==> config.mk <==
export PLATFORM = ihp-sg13g2
export DESIGN_NAME = branch_target_predictor
export DESIGN_NICKNAME = d
export VERILOG_FILES = /design/src/rtl/branch_target_predictor.sv
export SDC_FILE = /design/constraint.sdc
export NUM_CORES = 2
export LEC_CHECK = 0
export BUFFER_PORTS_ARGS = -buffer_cell sg13g2_buf_2
export CAP_MARGIN = 20
export CORE_MARGIN = 24
export CORE_UTILIZATION = 40
export DETAILED_ROUTE_END_ITERATION = 10
export PLACE_DENSITY_LB_ADDON = 0.08
export SLEW_MARGIN = 20
export SYNTH_ARGS = -nofsm -noshare
export SYNTH_HDL_FRONTEND = slang
export SYNTH_SLANG_ARGS = --single-unit
==> constraint.sdc <==
create_clock -name CLK -period 27.6 [get_ports CLK]
set_clock_uncertainty 0.05 [all_clocks]
set_input_delay 4.14 -clock CLK [delete_from_list [all_inputs] [get_ports CLK]]
set_output_delay 4.14 -clock CLK [all_outputs]
set_load 0.005 [all_outputs]
==> src/rtl/branch_target_predictor.sv <==
// Direct-mapped branch target predictor with 2-bit saturating direction
// counters. A lookup registers its prediction one cycle after PC is
// presented. An update from the execute stage trains the indexed entry.
// Lookups always see the table contents from before that edge's update.
module branch_target_predictor #(
   parameter int   ADDRESS_WIDTH = 32,
   parameter int   ENTRIES       = 16,
   parameter logic HIGH          = 1'b1,
   parameter logic LOW           = 1'b0
) (
   input  logic                     CLK,
   input  logic                     RST,
   input  logic [ADDRESS_WIDTH-1:0] PC,
   input  logic                     LOOKUP_VALID,
   input  logic [ADDRESS_WIDTH-1:0] PC_EXECUTION,
   input  logic [ADDRESS_WIDTH-1:0] PC_PREDICT_LEARN,
   input  logic                     BRANCH_TAKEN,
   input  logic                     PC_PREDICT_LEARN_SELECT,
   output logic [ADDRESS_WIDTH-1:0] PC_PREDICTED,
   output logic                     PC_PREDICTOR_STATUS
);

   localparam int INDEX_WIDTH = $clog2(ENTRIES);
   localparam int TAG_WIDTH   = ADDRESS_WIDTH - INDEX_WIDTH - 2;

   // Table storage, one slot per index
   logic                     r_valid  [ENTRIES];
   logic [TAG_WIDTH-1:0]     r_tag    [ENTRIES];
   logic [ADDRESS_WIDTH-1:0] r_target [ENTRIES];
   logic [1:0]               r_ctr    [ENTRIES];

   logic [ADDRESS_WIDTH-1:0] r_pc_predicted;
   logic                     r_status;

   // Address decomposition for the fetch-side lookup
   logic [INDEX_WIDTH-1:0]   w_lk_idx;
   logic [TAG_WIDTH-1:0]     w_lk_tag;
   logic                     w_lk_hit;
   logic                     w_lk_taken;
   logic [ADDRESS_WIDTH-1:0] w_pc_plus4;

   // Address decomposition for the execute-side update
   logic [INDEX_WIDTH-1:0]   w_up_idx;
   logic [TAG_WIDTH-1:0]     w_up_tag;
   logic                     w_up_hit;

   // The two byte-offset bits never take part in indexing or tagging
   logic                     w_unused_offset_bits;

   assign w_lk_idx   = PC[INDEX_WIDTH+1:2];
   assign w_lk_tag   = PC[ADDRESS_WIDTH-1:INDEX_WIDTH+2];
   assign w_lk_hit   = r_valid[w_lk_idx] && (r_tag[w_lk_idx] == w_lk_tag);
   assign w_lk_taken = w_lk_hit && r_ctr[w_lk_idx][1];
   assign w_pc_plus4 = PC + ADDRESS_WIDTH'(4);

   assign w_up_idx   = PC_EXECUTION[INDEX_WIDTH+1:2];
   assign w_up_tag   = PC_EXECUTION[ADDRESS_WIDTH-1:INDEX_WIDTH+2];
   assign w_up_hit   = r_valid[w_up_idx] && (r_tag[w_up_idx] == w_up_tag);

   assign w_unused_offset_bits = ^{PC[1:0], PC_EXECUTION[1:0]};

   // Table training: counter hysteresis on hits, allocation on taken misses
   always_ff @(posedge CLK or posedge RST) begin
      if (RST) begin
         for (int i = 0; i < ENTRIES; i++) begin
            r_valid[i]  <= LOW;
            r_tag[i]    <= '0;
            r_target[i] <= '0;
            r_ctr[i]    <= 2'b01;
         end
      end else if (PC_PREDICT_LEARN_SELECT == HIGH) begin
         if (w_up_hit) begin
            if (BRANCH_TAKEN == HIGH) begin
               r_target[w_up_idx] <= PC_PREDICT_LEARN;
               if (r_ctr[w_up_idx] != 2'b11) begin
                  r_ctr[w_up_idx] <= r_ctr[w_up_idx] + 2'b01;
               end
            end else if (r_ctr[w_up_idx] != 2'b00) begin
               r_ctr[w_up_idx] <= r_ctr[w_up_idx] - 2'b01;
            end
         end else if (BRANCH_TAKEN == HIGH) begin
            // Taken branch not in the table: evict whatever lives here
            r_valid[w_up_idx]  <= HIGH;
            r_tag[w_up_idx]    <= w_up_tag;
            r_target[w_up_idx] <= PC_PREDICT_LEARN;
            r_ctr[w_up_idx]    <= 2'b10;
         end
      end
   end

   // Registered prediction; held while no lookup is requested
   always_ff @(posedge CLK or posedge RST) begin
      if (RST) begin
         r_pc_predicted <= '0;
         r_status       <= LOW;
      end else if (LOOKUP_VALID == HIGH) begin
         if (w_lk_taken) begin
            r_pc_predicted <= r_target[w_lk_idx];
            r_status       <= HIGH;
         end else begin
            r_pc_predicted <= w_pc_plus4;
            r_status       <= LOW;
         end
      end
   end

   assign PC_PREDICTED        = r_pc_predicted;
   assign PC_PREDICTOR_STATUS = r_status;

endmodule

==> run metrics <==
WL final 219 mm; clk slew on worst S/H paths 0.02 ns; # DRC 0; Placer Congestion 0.491; site row count 126; reg2reg start r_tag[4]; number of antenna violations at the first check in global routing 2; max incr delay on CP 0.43 ns; critical path's slowest cell nand4_1; share of cells above drive strength 1 7.69%; critical path data arrival time 9.42 ns; VDD IR max 0.586 mV; Hold Buf Count CTS 0; FILL cells 12,600; Final period util 33.3%; Max Cap Violations 0; post-route setup TNS 0 ns; CTS tree built; Crit path top cell by count buf_1; Most used DFF post-synth dfrbpq_1; P per Cell Area 42.5 mW/mm2; Skew-Pair Late Insertion Delay 0.41 ns; worst setup path class in2reg; f_max 109 MHz; final hold vios 0; Leak 8710 nW; RSZ-0062 raised after global routing no; CP endpoint r_tag[62]; status finished, violations left; failing checks max-fanout violations; crit path max fanout 8; ant diodes 0; hpwl dp 164 mm; endpoints failing setup 0; routed vias 31,900; Max Transition Viols Final 0; CP startpoint PC_EXECUTION[3]; Min Clock Period, post-route 9.19 ns; CP cell instances buf_2, buf_1, buf_1, buf_1, buf_1, buf_1, buf_1, mux4_1, mux2_1, xnor2_1, nand3_1, nand2_1, and4_1, nand4_1, buf_1, buf_1, nand2_1, buf_1, buf_1, buf_1, mux2_1; WHS 0.242 ns; Setup Fix Bufs, Post-CTS 0; hold path depth 2; Seq cells post-synth 1,009; R2R Setup Slk 23.69 ns; gr usage total 9.92%; synthesized netlist cell count 3,613; max-fanout violation count 1; Max clock buf depth 4; post-synthesis sequential area ratio 53.2%; I/O pin cnt 134; Tap Cells 0; Final ANT Viol Nets 0; port bufs 131; cts bufs inserted 176; final net count 4,220; reg2reg end r_tag[62]; DIE AREA 0.281 mm2; first-pass iteration count of the detailed router 5; Hold Crit Start PC_PREDICTOR_STATUS; first-pass GRT wire length 313 mm; Yosys Warn Count 1; syn_area_per_cell 25.7 um2; Via density 7.75; Synth cell types 34; synthesized net count 3,714; slew of the pin with the lowest slew margin 0.855 ns; DR WL/cell 53.2 um; Area growth, synth to finish 10.4%; Worst EP required 27.83 ns; Mapped Area 0.0928 mm2; worst reg2reg path depth 14; Die Wd 530 um; crit start category input port; total core area 0.229 mm2; Slew Limit Headroom 65.9%; largest net degree at the start of global routing 17; clock root cell buf_16; grt ovf 0; Tot Pwr 4.36 mW; First DRT Iteration DRCs 1,625; post-cts gate resize count 0; Die Span Y 530 um; Starting Density 40.5%; Hold Crit Class reg2reg; CP Capture Type flop; TritonCTS Sinks 1,009; vias in the first global route 35,000; H-tree depth 5
[state kept, by name, summed over array words and instances (netlist names)]
signal / count
r_valid: 16
PC_PREDICTOR_STATUS: 1
r_ctr: 32
PC_PREDICTED: 32
r_target: 512
r_tag: 416
[where the power goes]
part / internal (mW) / total, mW / switching [mW]
Combinational: 0.283 / 0.483 / 0.199
Sequential: 2.34 / 2.46 / 0.116
Clock: 0.939 / 1.42 / 0.471
Total: 3.56 / 4.36 / 0.787
[stage by stage]
step	area (um2)	utilization (%)	setup WS [ns]	instances
final	102000	44.7	18.41	4120
after global placement	94400	41.2	17.97	3941
after global routing	102000	44.7	18.16	4120
after detailed placement	94400	41.2	18.00	3941
after floorplan	92800	-	6.31	3613
after CTS	102000	44.7	18.49	4120
[worst min path at each step]
stage	slack, ns	end
after floorplan	0.22	r_tag[259]
after global placement	0.23	r_tag[397]
after detailed placement	0.24	r_tag[51]
after CTS	0.24	r_tag[51]
after global routing	0.26	r_tag[33]
final	0.24	PC_PREDICTOR_STATUS
[synth_stat cells (17+ instances only)]
cell | count | share of area, %
mux2_1 | 878 | 17
buf_1 | 287 | 2.2
dfrbpq_1 | 1009 | 53
nand2_1 | 258 | 2.0
buf_8 | 25 | 0.64
xor2_1 | 17 | 0.27
nand4_1 | 37 | 0.43
nor2_1 | 80 | 0.63
xnor2_1 | 62 | 0.97
inv_1 | 30 | 0.18
nand2b_1 | 37 | 0.36
mux4_1 | 398 | 16
a21oi_1 | 20 | 0.20
o21ai_1 | 236 | 2.3
buf_2 | 90 | 0.88
nand3_1 | 31 | 0.30
[cell families (layout without fill, tap and decap cells)]
family	after synthesis	after routing	share of synthesized area, %
muxes	1276	1276	33.5
DFF	1009	1009	53.2
and+or+nand+nor	516	516	4.61
buffers and inverters	456	963	4.63
AOI/OAI and AO/OA	277	277	2.78
xor gates and xnor gates	79	79	1.24
[layer usage]
metal	routed length, um	GRT usage [%]	vias to the layer above
Metal1	-	-	15500
Metal2	113000	23.6	15900
Metal3	100000	16.4	515
Metal4	5030	0.321	11
Metal5	265	0.0324	-
[cell usage in the layout (no fill, tap or decap), types with 37 or more instances in the layout]
cell type  netlist  final
xnor2_1         62     62
mux4_1         398    398
buf_16          10    178
buf_1          287    622
nor2_1          80     80
nand2b_1        37     37
nand4_1         37     37
nand2_1        258    258
buf_2           90    131
mux2_1         878    878
o21ai_1        236    236
dfrbpq_1      1009   1009
[layout make-up]
cell class	instances	area [um2]	area share [%]
inverter	31	171	0.166
clock buffer	178	8070	7.88
sequential	1009	49400	48.2
timing repair buffer	753	5700	5.56
clock inverter	1	5.44	0.00531
multi-input combinational	2148	39100	38.2
[worst max-delay path, delay by kind of cell]
family | cells | cell delay [ns]
buffers and inverters | 12 | 3.31
muxes | 3 | 0.64
xor gates and xnor gates | 1 | 0.09
and+or+nand+nor | 5 | 1.21
Power figures use the tool's default switching activity.
